[src/rtl/mem_arb_pkg.sv]
// Shared encodings and default widths for the memory arbiter and Main_Memory.
package mem_arb_pkg;

    localparam int ADDR_W_DEF = 13;
    localparam int DATA_W_DEF = 13;

    typedef enum logic [1:0] {
        IDLE  = 2'd0,
        ISSUE = 2'd1,
        WAIT  = 2'd2,
        RESP  = 2'd3
    } state_t;

    typedef enum logic {
        OWN_D = 1'b0,
        OWN_I = 1'b1
    } owner_t;

endpackage

[src/rtl/mem_arb_pick.sv]
// Combinational winner selection between fetch and data requests.
// Tie policy: fixed data priority, or round-robin when MEM_ARB_ROUND_ROBIN_EN is defined.
module mem_arb_pick
    import mem_arb_pkg::*;
(
    input  logic   if_req,
    input  logic   d_req,
    input  owner_t last_grant,
    output logic   grant,
    output owner_t winner
);

    owner_t tie_winner;

`ifdef MEM_ARB_ROUND_ROBIN_EN
    // Favour whichever port did not win the previous grant.
    assign tie_winner = (last_grant == OWN_D) ? OWN_I : OWN_D;
`else
    logic unused_last_grant;
    assign unused_last_grant = last_grant;
    assign tie_winner        = OWN_D;
`endif

    always_comb begin
        grant  = if_req | d_req;
        winner = OWN_D;
        if (if_req && !d_req) begin
            winner = OWN_I;
        end else if (if_req && d_req) begin
            winner = tie_winner;
        end
    end

endmodule

[src/rtl/mem_arbiter.sv]
// Two-port arbiter/sequencer sharing one Main_Memory port between fetch and data paths.
// Tie-break policy selected by MEM_ARB_ROUND_ROBIN_EN (see mem_arb_pick).
module mem_arbiter
    import mem_arb_pkg::*;
#(
    parameter int ADDR_W = ADDR_W_DEF,
    parameter int DATA_W = DATA_W_DEF
) (
    input  logic              clk,
    input  logic              reset,
    input  logic              if_req,
    input  logic [ADDR_W-1:0] if_addr,
    output logic [DATA_W-1:0] if_rdata,
    output logic              if_ack,
    input  logic              d_req,
    input  logic              d_we,
    input  logic [ADDR_W-1:0] d_addr,
    input  logic [DATA_W-1:0] d_wdata,
    output logic [DATA_W-1:0] d_rdata,
    output logic              d_ack,
    output logic [ADDR_W-1:0] mem_address,
    output logic [DATA_W-1:0] mem_dataIn,
    input  logic [DATA_W-1:0] mem_dataOut,
    output logic              mem_read,
    output logic              mem_write,
    output logic              mem_instruction,
    input  logic              mem_done,
    output logic              busy,
    output state_t            dbg_state
);

    // Handshake: a requester holds req and its fields until its one-cycle ack,
    // dropping req at the edge that ends the ack cycle; req high in IDLE is a new request.

    state_t            state_q, state_d;
    owner_t            owner_q, last_q, winner;
    logic              grant, load, capture, we_q;
    logic [ADDR_W-1:0] addr_q;
    logic [DATA_W-1:0] wdata_q;

    mem_arb_pick u_pick (
        .if_req    (if_req),
        .d_req     (d_req),
        .last_grant(last_q),
        .grant     (grant),
        .winner    (winner)
    );

    always_ff @(posedge clk or negedge reset) begin
        if (!reset) state_q <= IDLE;
        else        state_q <= state_d;
    end

    always_comb begin
        state_d = state_q;
        load    = 1'b0;
        capture = 1'b0;
        case (state_q)
            IDLE: begin
                if (grant) begin
                    load    = 1'b1;
                    state_d = ISSUE;
                end
            end
            ISSUE: state_d = WAIT;
            WAIT: begin
                if (mem_done) begin
                    capture = 1'b1;
                    state_d = RESP;
                end
            end
            RESP:    state_d = IDLE;
            default: state_d = IDLE;
        endcase
    end

    always_ff @(posedge clk or negedge reset) begin
        if (!reset) begin
            owner_q  <= OWN_D;
            last_q   <= OWN_D;
            we_q     <= 1'b0;
            addr_q   <= '0;
            wdata_q  <= '0;
            if_rdata <= '0;
            d_rdata  <= '0;
        end else begin
            if (load) begin
                owner_q <= winner;
                last_q  <= winner;
                // The fetch port is read-only, so its write enable is forced low.
                we_q    <= (winner == OWN_D) && d_we;
                addr_q  <= (winner == OWN_I) ? if_addr : d_addr;
                wdata_q <= (winner == OWN_D) ? d_wdata : '0;
            end
            if (capture) begin
                if (owner_q == OWN_I) if_rdata <= mem_dataOut;
                else                  d_rdata  <= mem_dataOut;
            end
        end
    end

    assign mem_read        = (state_q == ISSUE) && !we_q;
    assign mem_write       = (state_q == ISSUE) && we_q;
    assign mem_address     = addr_q;
    assign mem_dataIn      = wdata_q;
    assign mem_instruction = (state_q != IDLE) && (owner_q == OWN_I);
    assign busy            = (state_q != IDLE);
    assign if_ack          = (state_q == RESP) && (owner_q == OWN_I);
    assign d_ack           = (state_q == RESP) && (owner_q == OWN_D);
    assign dbg_state       = state_q;

endmodule

[config.mk]
export PLATFORM = asap7
export DESIGN_NAME = mem_arbiter
export DESIGN_NICKNAME = d
export VERILOG_FILES = /design/src/rtl/mem_arb_pkg.sv /design/src/rtl/mem_arb_pick.sv /design/src/rtl/mem_arbiter.sv
export SDC_FILE = /design/constraint.sdc
export NUM_CORES = 1
export LEC_CHECK = 0
export BUFFER_PORTS_ARGS = -buffer_cell BUFx2_ASAP7_75t_R
export CELL_PAD_IN_SITES_DETAIL_PLACEMENT = 2
export CELL_PAD_IN_SITES_GLOBAL_PLACEMENT = 2
export CORE_MARGIN = 1
export CORE_UTILIZATION = 35
export CORNER = BC
export CTS_CLUSTER_DIAMETER = 10
export DETAILED_ROUTE_END_ITERATION = 7
export PLACE_DENSITY_LB_ADDON = 0.3
export SLEW_MARGIN = 5
export SYNTH_ARGS = -nofsm -noshare
export SYNTH_HDL_FRONTEND = slang
export SYNTH_SLANG_ARGS = --single-unit
[constraint.sdc]
# times in ps, capacitances in fF
create_clock -name clk -period 460 [get_ports clk]
set_input_delay 23 -clock clk [delete_from_list [all_inputs] [get_ports clk]]
set_output_delay 23 -clock clk [all_outputs]
set_load 0.5 [all_outputs]
### Yosys cells after proc, flatten, opt, wreduce, memory -nomap -nowiden

Index checks and enable logic that the tools add are counted.

* bits of input ports: 58
* bits in registers: 56

* mux-type cells: 10
* bitwise operators: 3
* eq/ne operators: 5
* reduce and logical (&&, ||, !) cells: 14

Operator list (number)
* $mux 13: 2
* $pmux 2 s4: 1
* $logic_and 1x1->1: 7
* $reduce_and 2->1: 3
* $mux 1: 5
* $eq 2x2->1 const B: 2
* $mux 2: 2
* $ne 2x2->1 const B: 2
* $eq 2x1->1 const B: 1
* $logic_not 1->1: 2
* $logic_not 2->1: 1
* $not 1->1: 2
* $reduce_bool 2->1: 1
* $or 1x1->1: 1

### Longest topological paths before layout

Gate-level depths: netlist of run 1.

* depth in word-level cells: 5
* mapped depth: 6
* mapped depth without buffers: 3

### Modules after synthesis

A second synthesis of run 1 with hierarchy kept.

* cells, all modules: 291
* area total of the unflattened synthesis: 41.451 um2

Modules (own cells, without submodules)
* mem_arbiter: cells an instance 288, times used 1, area each 41.159 um2
* mem_arb_pick: cells an instance 3, times used 1, area each 0.292 um2

### Worst setup path before layout of run 1

No wires, ideal clock.

* path type: register to register
* start: register state_q[1], in the netlist dbg_state[1]
* end: register addr_q[5], in the netlist mem_address[5]
* slack: 302.4 ps
* library setup time: 14.7 ps
* path buffers: 2
* period minus slack after synthesis: 157.6 ps
* required time: 445.3 ps
* arrival: 142.8 ps
* cell stages (with the launch flop): 6
* cells stage by stage: DFFASRHQNx1 BUFx6f AND2x2 OAI21x1 BUFx6f OA31x2

* longest elaborated chain between the ends: 2

RTL lines
* start, declared: line mem_arbiter.sv:35 `state_t state_q, state_d;`
* start signal, assigned: line mem_arbiter.sv:51 `else state_q <= state_d;`
* $logic_not 2->1: line mem_arbiter.sv:58 `case (state_q)`
* $mux 1: line mem_arbiter.sv:58
* end signal, assigned: line mem_arbiter.sv:92 `addr_q <= (winner == OWN_I) ? if_addr : d_addr;`
* end, declared: line mem_arbiter.sv:38 `logic [ADDR_W-1:0] addr_q;`

Every way passes these cells.
A chain may end at the register's enable or synchronous reset.

### Worst setup path in the final report of run 1

* start: register state_q[0], in the netlist dbg_state[0]
* end: register addr_q[1], in the netlist mem_address[1]

Same word-level chain as after synthesis.

==> qor.yml, run 1 <==
switching_share_pct: 34.17
tritoncts: "built"
synth_ff_type: "DFFASRHQNx1"
startpoint: "dbg_state[0]$_DFFE_PN0P_"
numCtsBuffers: 5
yosysUniqueCellTypes: 21
max_slew_margin_pct: 41.02
synthesis.area_sq_um: 41.98
postLayoutCoreUtil_pct: 48.06
min_delay_path_depth: 3
postCtsSetupRepairBufs: 0
tns_ps: 0
hold_violations: 0
reg2reg_depth: 4
n_antenna_cell: 0
end_kind: "flop"
post_drt_via_cell_ratio: 6.087
clk_pin_slew_ps: 24
htree_levels: 2
via_count: 3427
finalSetupViolCount: 0
layout-drive-gt1-share_pct: 43.27
drv_slew: 0
drcViolationCount: 0
firstDrtPassIters: 4
fp-row-count: 40
cts-root-buf: "BUFx4"
die_y_microns: 12.95
synthCells: 290
worst_setup_path_start_kind: "flop"
crit_required_ps: 493
dieWidth_microns: 12.95
syn_avg_cell_area_sq_um: 0.1447
p_int_mw: 0.5873
antenna_left: 0
cp.arrival_ps: 308
reg2reg_from: "dbg_state[0]$_DFFE_PN0P_"
cts_buffer_depth: 2
yosysWarningCount: 1
port_buffers: 117
insertion_delay_ps: 45
post-place-ws_ps: 210.0
coreArea_sq_um: 117.8
outcome: "finished, final reports clean"
pwr-share-comb_pct: 50.0
min_from: "if_addr[12]"
fin_crit_sh_pct: 59.91
wl_per_cell_microns: 2.057
hold_path_class: "input port to flop"
dr_wl_m3_microns: 585
postCtsResizedCells: 0
drv_cap: 0
die_area_sq_um: 167.7
synth-seq-cells: 56
ctsHoldBuffers: 18
max_freq_mhz: 3629
path_class: "flop to flop"
crit_fanout: 32
ir_drop_uv: 5429
grt_pass1_vias: 3388
tightest_slew_ps: 188.7
wl_m4_microns: 109
power_mw: 0.8922
nNetsFinal: 540
track_usage_pct: 8.010
layout_min_cycle_time_ps: 275.6
fin_hold_ws_ps: 2.245
grt_max_degree: 57
pin_count: 118
power.switching_mw: 0.3048
power_frac_clock_pct: 11.5
ys_async_sr_fraction_pct: 100.0
grt_pass1_wl_mm: 1.696
syn_to_final_growth_pct: 34.87
wl_m2_microns: 406
ys_seq_area_share_pct: 50.57
p_seq_share_pct: 38.5
fin_skew_ps: 3.925
p_leak_nw: 24.98
dp_hpwl_microns: 803.1
cts_sinks: 56
start_util_pct: 35.63
routed_wl_mm: 1.158
routabilityCongestion: 0.5089
fin_ws_ps: 184.4
rsz0062_at_grt: "no"
pwr_density_cell_mw_per_mm2: 15760
drt_iter0_markers: 51
overflow: 0
[metrics by stage]
stage	std cells	instance area [sq um]
5_1_grt	563	56.61
3_5_place_dp	516	52.88
6_report	563	56.61
3_3_place_gp	516	52.88
2_1_floorplan	345	44.38
4_1_cts	542	55.08
[flip-flops by register name, summed over array words and instances (netlist names)]
register / flops
d_rdata: 13
if_rdata: 13
mem_address: 13
mem_dataIn: 13
dbg_state: 2
owner_q: 1
we_q: 1
[Yosys cell counts, types with 2 or more instances]
cell type	count	share of area, %
INVx1	60	6.3
BUFx6f	5	1.7
AO21x2	2	0.49
OA21x2	14	3.4
BUFx2	16	2.8
OR3x1	3	0.63
OAI21x1	2	0.56
DFFASRHQNx1	56	51
AND5x1	26	7.2
AND3x1	30	6.3
BUFx3	4	0.83
AO21x1	39	8.1
OA31x2	13	6.8
OR2x2	13	2.7
[worst paths after layout]
check | to | slack, ps
max in group asynchronous | if_rdata[1]$_DFFE_PN0P_ | 411
setup reg to reg | mem_address[1]$_DFFE_PN0P_ | 184
hold / removal | mem_address[12]$_DFFE_PN0P_ | 2
setup / recovery | mem_address[1]$_DFFE_PN0P_ | 184
hold reg to reg | d_rdata[3]$_DFFE_PN0P_ | 48
min in group asynchronous | if_rdata[6]$_DFFE_PN0P_ | 12
[power groups by stage]
stage	logic [mW]	registers (mW)	clock network, mW
global placement	0.410	0.348	0
detailed placement	0.416	0.350	0
CTS	0.426	0.344	0.105
finish	0.446	0.344	0.103
global route	0.472	0.349	0.109
floorplan	0.328	0.322	0
[worst max-delay path: stages (launching register included)]
cell and delay (ps):
DFFASRHQNx1 98, AND2x2 41, OAI21x1 39, OA31x2 50, BUFx2 14
[per-layer routing]
layer	vias up	GRT usage [%]	part of all wire (%)
M7	-	0	0
M5	0	3.040	4.9
M1	1306	-	-
M4	58	3.733	9.4
M3	181	16.43	51
M2	1882	16.14	35
M6	0	0	0
[logic make-up after synthesis]
family	count (synthesis)	share of synthesized area [%]
other cells	1	0.1042
buf+inv	86	11.88
flops	56	50.57
xor+xnor	1	0.3821
simple gates	75	17.44
compound gates	71	19.62
[layout by cell type (no fill, tap or decap), drive strengths merged]
| master | n |
|---|---|
| BUF | 163 |
| INV | 61 |
| DFFASRHQN | 56 |
| TIEHI | 56 |
| AO21 | 41 |
| AND3 | 30 |
| AND5 | 26 |
| OA21 | 14 |
| OR2 | 13 |
| OA31 | 13 |
| OR3 | 3 |
| OAI21 | 2 |
| AND2 | 1 |
| NOR2 | 1 |
| OA211 | 1 |
| NAND2 | 1 |
| XOR2 | 1 |
[final cells by class]
cell class	instances	area, sq um
Clock buffer	7	0.8165
Clock inverter	1	0.07290
Fill cell	873	61.19
Inverter	60	2.624
Multi-Input combinational cell	147	15.72
Sequential cell	56	21.23
Tap cell	80	2.333
Tie cell	56	2.449
Timing Repair Buffer	156	11.37
Note: power is estimated with default switching activity, not from simulation.
==> run 2, diff against run 1 <==
--- a/config.mk
+++ b/config.mk
@@ -5,11 +5,12 @@
 export SDC_FILE = /design/constraint.sdc
 export NUM_CORES = 1
 export LEC_CHECK = 0
+export ABC_AREA = 1
 export BUFFER_PORTS_ARGS = -buffer_cell BUFx2_ASAP7_75t_R
 export CELL_PAD_IN_SITES_DETAIL_PLACEMENT = 2
 export CELL_PAD_IN_SITES_GLOBAL_PLACEMENT = 2
 export CORE_MARGIN = 1
-export CORE_UTILIZATION = 35
+export CORE_UTILIZATION = 33
 export CORNER = BC
 export CTS_CLUSTER_DIAMETER = 10
 export DETAILED_ROUTE_END_ITERATION = 7
==> constraint.sdc (replaced) <==
# times in ps, capacitances in fF
create_clock -name clk -period 260 [get_ports clk]
set_input_delay 13 -clock clk [delete_from_list [all_inputs] [get_ports clk]]
set_output_delay 13 -clock clk [all_outputs]
set_load 0.5 [all_outputs]
==> run 2 against run 1 <==
Effect of this change:
- the flow now finishes with violations (hold timing)
- core utilization decreased by 0.68 points
- worst hold slack got worse by 2.7 ps
- critical path type unchanged
- count of clock-buffer cells in the layout increased by 1
- design area increased by 19%
- first-iteration DRC count increased by 27%
- largest power group unchanged
==> qor.yml, run 2 <==
numCtsBuffers: 5  # unchanged
grt_pass1_vias: 4088  # +21%
violations: "hold timing"
dieWidth_microns: 14.05  # +8.5%
drv_slew: 0  # unchanged
p_leak_nw: 29.80  # +19%
fp-row-count: 44  # +10%
port_buffers: 117  # unchanged
seqCellArea_sq_um: 21.23  # unchanged
insertion_delay_ps: 44  # about the same
synth_top_area_share_pct: 44.32  # -6.3 points
syn_avg_cell_area_sq_um: 0.1413  # -2.4%
synth_compound_gate_area_share_pct: 15.49  # -4.1 points
crit_fanout: 43  # +34%
path_class: "flop to flop"
overflow: 0  # unchanged
synthesis.area_sq_um: 47.90  # +14%
synth_xor_area_share_pct: 0  # -0.38 points
die_y_microns: 14.05  # +8.5%
antenna_left: 0  # unchanged
yosysWarningCount: 1  # unchanged
worst_setup_path_start_kind: "flop"
routed_wl_mm: 1.294  # +12%
synth_fa_ha_area_share_pct: 0  # unchanged
fin_crit_sh_pct: 90.11  # +30 points
hold_path_class: "input port to flop"
htree_levels: 2  # unchanged
cp.arrival_ps: 269  # -39 ps
yosys.area_share.simple_pct: 29.41  # +12 points
grt_max_degree: 44  # -23%
tightest_slew_ps: 124.7  # -64.09 ps
fillers: 1031  # +18%
drt_iter0_markers: 65  # +27%
max_slew_margin_pct: 61.04  # +20 points
pin_count: 118  # unchanged
ys_seq_area_share_pct: 44.32  # -6.3 points
outcome: "complete, but fails checks"
ir_drop_uv: 4908  # -9.6%
dp_hpwl_microns: 848  # +5.6%
die_area_sq_um: 197.3  # +18%
cts_buffer_depth: 2  # unchanged
drv_cap: 0  # unchanged
post_drt_via_cell_ratio: 5.616  # -7.7%
tns_ps: 0  # unchanged
start_util_pct: 33.63  # -2.0 points
routabilityCongestion: 0.5243  # +3.0%
fin_skew_ps: 2.871  # -1.054 ps
cts_sinks: 56  # unchanged
pwr_density_cell_mw_per_mm2: 26420  # +68%
hold_violations: 1  # +1
synth-seq-cells: 56  # unchanged
layout_min_cycle_time_ps: 234.3  # -41.31 ps
layout_common_cells: "BUFx2, NAND2x1, INVx1, DFFASRHQNx1, TIEHIx1"
tritoncts: "built"
finalSetupViolCount: 0  # unchanged
wl_per_cell_microns: 1.881  # -8.6%
ys_async_sr_fraction_pct: 100.0  # unchanged
nNetsFinal: 657  # +22%
final_common_cell: "BUFx2"
clk_pin_slew_ps: 26  # +2 ps
max_freq_mhz: 4268  # +18%
firstDrtPassIters: 3  # -1
multi_input_area_sq_um: 21.51  # +37%
end_kind: "flop"
cts-root-buf: "BUFx4"
yosys.area.top_type: "DFFASRHQNx1"
fin_hold_ws_ps: -0.4389  # -2.684 ps
drcViolationCount: 0  # unchanged
synth.area.top_cells: "DFFASRHQNx1, NAND2x1, NOR3x1, NOR2x1, OAI21x1"
syn_to_final_growth_pct: 40.88
layout-drive-gt1-share_pct: 39.33  # -3.9 points
rsz0062_at_grt: "no"
yosysUniqueCellTypes: 21  # unchanged
track_usage_pct: 8.233  # +0.22 points
n_antenna_cell: 0  # unchanged
synthCells: 339  # +17%
coreArea_sq_um: 142.4  # +21%
power_mw: 1.783  # +100%
synth_ff_type: "DFFASRHQNx1"
grt_pass1_wl_mm: 2.040  # +20%
via_count: 3864  # +13%
synth_comb_area_leader: "simple AND/OR/NAND/NOR gates"
synth_common_cells: "NAND2x1, INVx1, DFFASRHQNx1"
crit_required_ps: 294  # -198 ps
yosysMostFrequentCell: "NAND2x1"
run 2: changes by cell type after synthesis, moves of 14 or more:
cell,previous run,this run
NAND2x1,1,58
NOR2x1,1,43
AND3x1,30,2
AND5x1,26,0
AO21x1,39,13
AOI21x1,0,26
NOR3x1,0,26
OAI21x1,2,27
OA21x2,14,0
run 2: critical path: stages, from the launching register on:
cell         delay (ps)
DFFASRHQNx1          64
NAND2x2              23
NOR2x2               35
INVx5                35
NAND2x1              16
OAI21x1               8
BUFx2                15
run 2: kinds of logic (layout without fill, tap and decap cells):
kind of cell	count (synthesis)	count (layout)
flops	56	56
simple gates	135	135
compound gates	67	67
other cells	1	56
buf+inv	80	286
run 2: where the power goes:
| group | total [mW] | leakage, nW | switching, mW | internal [mW] |
|---|---|---|---|---|
| clock network | 0.174 | 0.620 | 0.100 | 0.0736 |
| registers | 0.598 | 6.55 | 0.0580 | 0.540 |
| logic | 1.01 | 22.6 | 0.588 | 0.423 |
run 2: final cells by class:
cell class	instances	area share [%]
Inverter	59	3.954
Clock buffer	8	1.232
Tap cell	88	3.803
Tie cell	56	3.630
Sequential cell	56	31.46
Multi-Input combinational cell	202	31.87
Timing Repair Buffer	219	24.05
run 2: metrics by stage:
step / worst slack, ps / hold slack (ps) / std cells / cell area (sq um) / util, %
final: 25.72 / -0.4389 / 688 / 67.48 / 47.38
after detailed placement: 47.64 / 20.57 / 584 / 59.65 / 41.88
after global placement: 51.42 / 20.57 / 584 / 59.65 / 41.88
after floorplan: 102.3 / -3.904 / 394 / 50.30 / -
after global routing: 14.06 / 1.635 / 688 / 67.48 / 47.38
after CTS: 35.18 / 1.102 / 688 / 67.48 / 47.38
run 2: timing repair:
| item | in CTS | in global routing |
|---|---|---|
| setup endpoints to repair | 0 | 0 |
| hold buffers | 96 | 0 |
| setup buffers | 0 | 0 |
| resized for setup | 0 | 0 |
| hold endpoints to repair | 69 | 0 |
run 2: path summary, 6_finish.rpt:
| kind | startpoint | to | slack [ps] | cells past startpoint |
|---|---|---|---|---|
| worst max-delay path | dbg_state[0]$_DFFE_PN0P_ | mem_address[12]$_DFFE_PN0P_ | 26 | 6 |
| worst min-delay path | d_req | mem_dataIn[0]$_DFFE_PN0P_ | -0.4 | 3 |
| worst max register to register | dbg_state[0]$_DFFE_PN0P_ | mem_address[12]$_DFFE_PN0P_ | 26 | 6 |
| worst min register to register | if_rdata[0]$_DFFE_PN0P_ | if_rdata[0]$_DFFE_PN0P_ | 48 | 3 |
| max in group asynchronous | reset | d_rdata[0]$_DFFE_PN0P_ | 234 | 4 |
| min in group asynchronous | reset | mem_dataIn[3]$_DFFE_PN0P_ | 6 | 4 |
run 2: routing by layer:
layer | vias to the layer above | track usage (%) | routed length, microns
M7 | - | 0 | 0
M6 | 0 | 0 | 0
M5 | 0 | 2.302 | 51
M4 | 62 | 2.691 | 92
M3 | 187 | 19.06 | 691
M2 | 2121 | 15.57 | 458
M1 | 1494 | - | -
==> run 3, diff against run 2 <==
--- a/config.mk
+++ b/config.mk
@@ -6,9 +6,10 @@
 export NUM_CORES = 1
 export LEC_CHECK = 0
 export ABC_AREA = 1
-export BUFFER_PORTS_ARGS = -buffer_cell BUFx2_ASAP7_75t_R
+export BUFFER_PORTS_ARGS = -buffer_cell BUFx4_ASAP7_75t_R
 export CELL_PAD_IN_SITES_DETAIL_PLACEMENT = 2
 export CELL_PAD_IN_SITES_GLOBAL_PLACEMENT = 2
+export CORE_ASPECT_RATIO = 0.8
 export CORE_MARGIN = 1
 export CORE_UTILIZATION = 33
 export CORNER = BC
@@ -19,3 +20,4 @@
 export SYNTH_ARGS = -nofsm -noshare
 export SYNTH_HDL_FRONTEND = slang
 export SYNTH_SLANG_ARGS = --single-unit
+export TNS_END_PERCENT = 5
==> run 3 against run 2 <==
Effect of this change:
- the flow now finishes without violations
- worst hold slack gained 4.8 ps
- largest cell class unchanged
- count of clock-buffer cells in the layout shrank 2
- sequential cell count is the same
- combinational power grew 11%
- via count grew 0.60%
- power grew 7.0%
==> qor.yml, run 3 (synthesis gave the netlist of run 2 again) <==
dr_wl_m3_microns: 744  # +7.7%
die_area_sq_um: 197.6  # +0.15%
numCtsBuffers: 5  # unchanged
power_frac_clock_pct: 9.6  # -0.2 points
r2r-end: "mem_address[1]$_DFFE_PN0P_"
cp.arrival_ps: 264  # -5 ps
insertion_delay_ps: 46  # +2 ps
dp_hpwl_microns: 809.8  # -4.5%
p_leak_nw: 34.26  # +15%
wl_m4_microns: 73  # -21%
tightest_slew_ps: 163.0  # +38.34 ps
grt_max_degree: 44  # unchanged
reg2reg_depth: 6  # unchanged
overflow: 0  # unchanged
end_kind: "flop"
hold_violations: 0  # -1
tns_ps: 0  # unchanged
layout_common_cells: "BUFx4, BUFx2, NAND2x1, INVx1"
wl_m2_microns: 442  # -3.5%
drt_iter0_markers: 90  # +38%
coreArea_sq_um: 141.0  # -0.98%
max_freq_mhz: 4366  # +2.3%
switching_share_pct: 39.89  # -2.0 points
top_layer: "M5"
routabilityCongestion: 0.5117  # -2.4%
final_common_cell: "BUFx4"
reg2reg_from: "dbg_state[0]$_DFFE_PN0P_"
final_cell_area_sq_um: 71.34  # +5.7%
rsz0062_at_grt: "no"
wl_per_cell_microns: 1.932  # +2.7%
cts_sinks: 56  # unchanged
ir_drop_uv: 6453  # +31%
cts-root-buf: "BUFx4"
cpPeakStageDelay_ps: 65  # about the same
hold_path_class: "input port to async pin"
nNetsFinal: 669  # +1.8%
syn_to_final_growth_pct: 48.95
port_buffers: 117  # unchanged
postCtsResizedCells: 0  # unchanged
tritoncts: "built"
post_drt_via_cell_ratio: 5.633  # +0.30%
p_int_mw: 1.147  # +11%
pin_count: 118  # unchanged
crit_required_ps: 295  # about the same
post_dp_cell_area_sq_um: 62.39  # +4.6%
drv_cap: 0  # unchanged
crit_fanout: 43  # unchanged
fp-row-count: 39  # -11%
dieWidth_microns: 15.47  # +10%
power.switching_mw: 0.7610  # +2.0%
p_seq_share_pct: 31.5  # -2.1 points
grt_pass1_vias: 4373  # +7.0%
via_count: 3887  # +0.60%
fin_crit_sh_pct: 88.08  # -2.0 points
antenna_left: 0  # unchanged
worst_setup_path_start_kind: "flop"
path_cells: "NAND2x2 -> NOR2x2 -> INVx5 -> NAND2x1 -> OAI21x1 -> BUFx2"
crit_end: "mem_address[1]$_DFFE_PN0P_"
startpoint: "dbg_state[0]$_DFFE_PN0P_"
pwr_density_cell_mw_per_mm2: 26750  # +1.2%
path_class: "flop to flop"
max_slew_margin_pct: 49.06  # -12 points
drv_slew: 0  # unchanged
drcViolationCount: 0  # unchanged
clk_pin_slew_ps: 24  # -2 ps
outcome: "finished, final reports clean"
htree_levels: 2  # unchanged
routed_wl_mm: 1.333  # +3.0%
firstDrtPassIters: 3  # unchanged
start_util_pct: 33.96  # +0.33 points
layout-drive-gt1-share_pct: 40.52  # +1.2 points
die_y_microns: 12.78  # -9.1%
grt_pass1_wl_mm: 2.160  # +5.9%
track_usage_pct: 8.623  # +0.39 points
layout_min_cycle_time_ps: 229.0  # -5.261 ps
slowest_stage: "DFFASRHQNx1"
r2r_setup_slack_ps: 31  # +5 ps
cts_buffer_depth: 2  # unchanged
fin_skew_ps: 3.521  # +0.6500 ps
n_antenna_cell: 0  # unchanged
pwr-share-comb_pct: 58.9  # +2.2 points
fillers: 1016  # -1.5%
finalSetupViolCount: 0  # unchanged
## run 3: repair_timing
action,CTS,global route
hold endpoints to repair,109,0
hold buffers,111,0
setup buffers,0,0
## run 3: how the worst min path moves through the flow
stage                                      end  slack, ps  startpoint
global route         mem_dataIn[1]$_DFFE_PN0P_          4       d_req
detailed placement            we_q$_DFFE_PN0P_         34        d_we
CTS                 mem_address[5]$_DFFE_PN0P_          4       reset
floorplan               d_rdata[0]$_DFFE_PN0P_         -4       reset
finish              mem_address[5]$_DFFE_PN0P_          4       reset
global placement              we_q$_DFFE_PN0P_         33        d_we
## run 3: worst max-delay path: cells and delay by family (launching register included)
family / cells / cell delay (ps)
and+or+nand+nor: 3 / 72
AOI/OAI and AO/OA: 1 / 8
DFF: 1 / 65
buffers and inverters: 2 / 57
## run 3: cell type report
| cell class | instances | area (sq um) | area share (%) |
|---|---|---|---|
| multi-input cells | 202 | 21.51 | 30.15 |
| flip-flops and latches | 56 | 21.23 | 29.76 |
| repair buffers | 231 | 20.35 | 28.53 |
| inverters | 59 | 2.668 | 3.740 |
| tie cells | 56 | 2.449 | 3.433 |
| well taps | 78 | 2.274 | 3.188 |
| clock buffers | 6 | 0.6853 | 0.9606 |
| clock inverters | 2 | 0.1750 | 0.2452 |
## run 3: metrics by stage
step / worst slack [ps] / power (mW) / hold WS [ps] / instances / utilization (%)
2_1_floorplan: 102.3 / 1.311 / -3.904 / 394 / -
3_3_place_gp: 49.10 / 1.638 / 33.28 / 571 / 44.24
3_5_place_dp: 46.31 / 1.650 / 33.90 / 571 / 44.24
4_1_cts: 32.53 / 1.916 / 4.302 / 690 / 50.59
5_1_grt: 19.91 / 1.998 / 3.973 / 690 / 50.59
6_report: 30.98 / 1.908 / 4.314 / 690 / 50.59
## run 3: power groups by stage
stage / Sequential, mW / Clock [mW] / Combinational, mW
after floorplan: 0.597 / 0 / 0.713
after global placement: 0.608 / 0 / 1.03
after detailed placement: 0.611 / 0 / 1.04
after CTS: 0.601 / 0.188 / 1.13
after global routing: 0.610 / 0.197 / 1.19
final: 0.602 / 0.183 / 1.12
## run 3: metal layers
| metal | up-vias | track usage [%] |
|---|---|---|
| M1 | 1518 | - |
| M2 | 2111 | 15.86 |
| M3 | 171 | 20.26 |
| M4 | 87 | 2.358 |
| M5 | 0 | 3.227 |
| M6 | 0 | 0 |
| M7 | - | 0 |
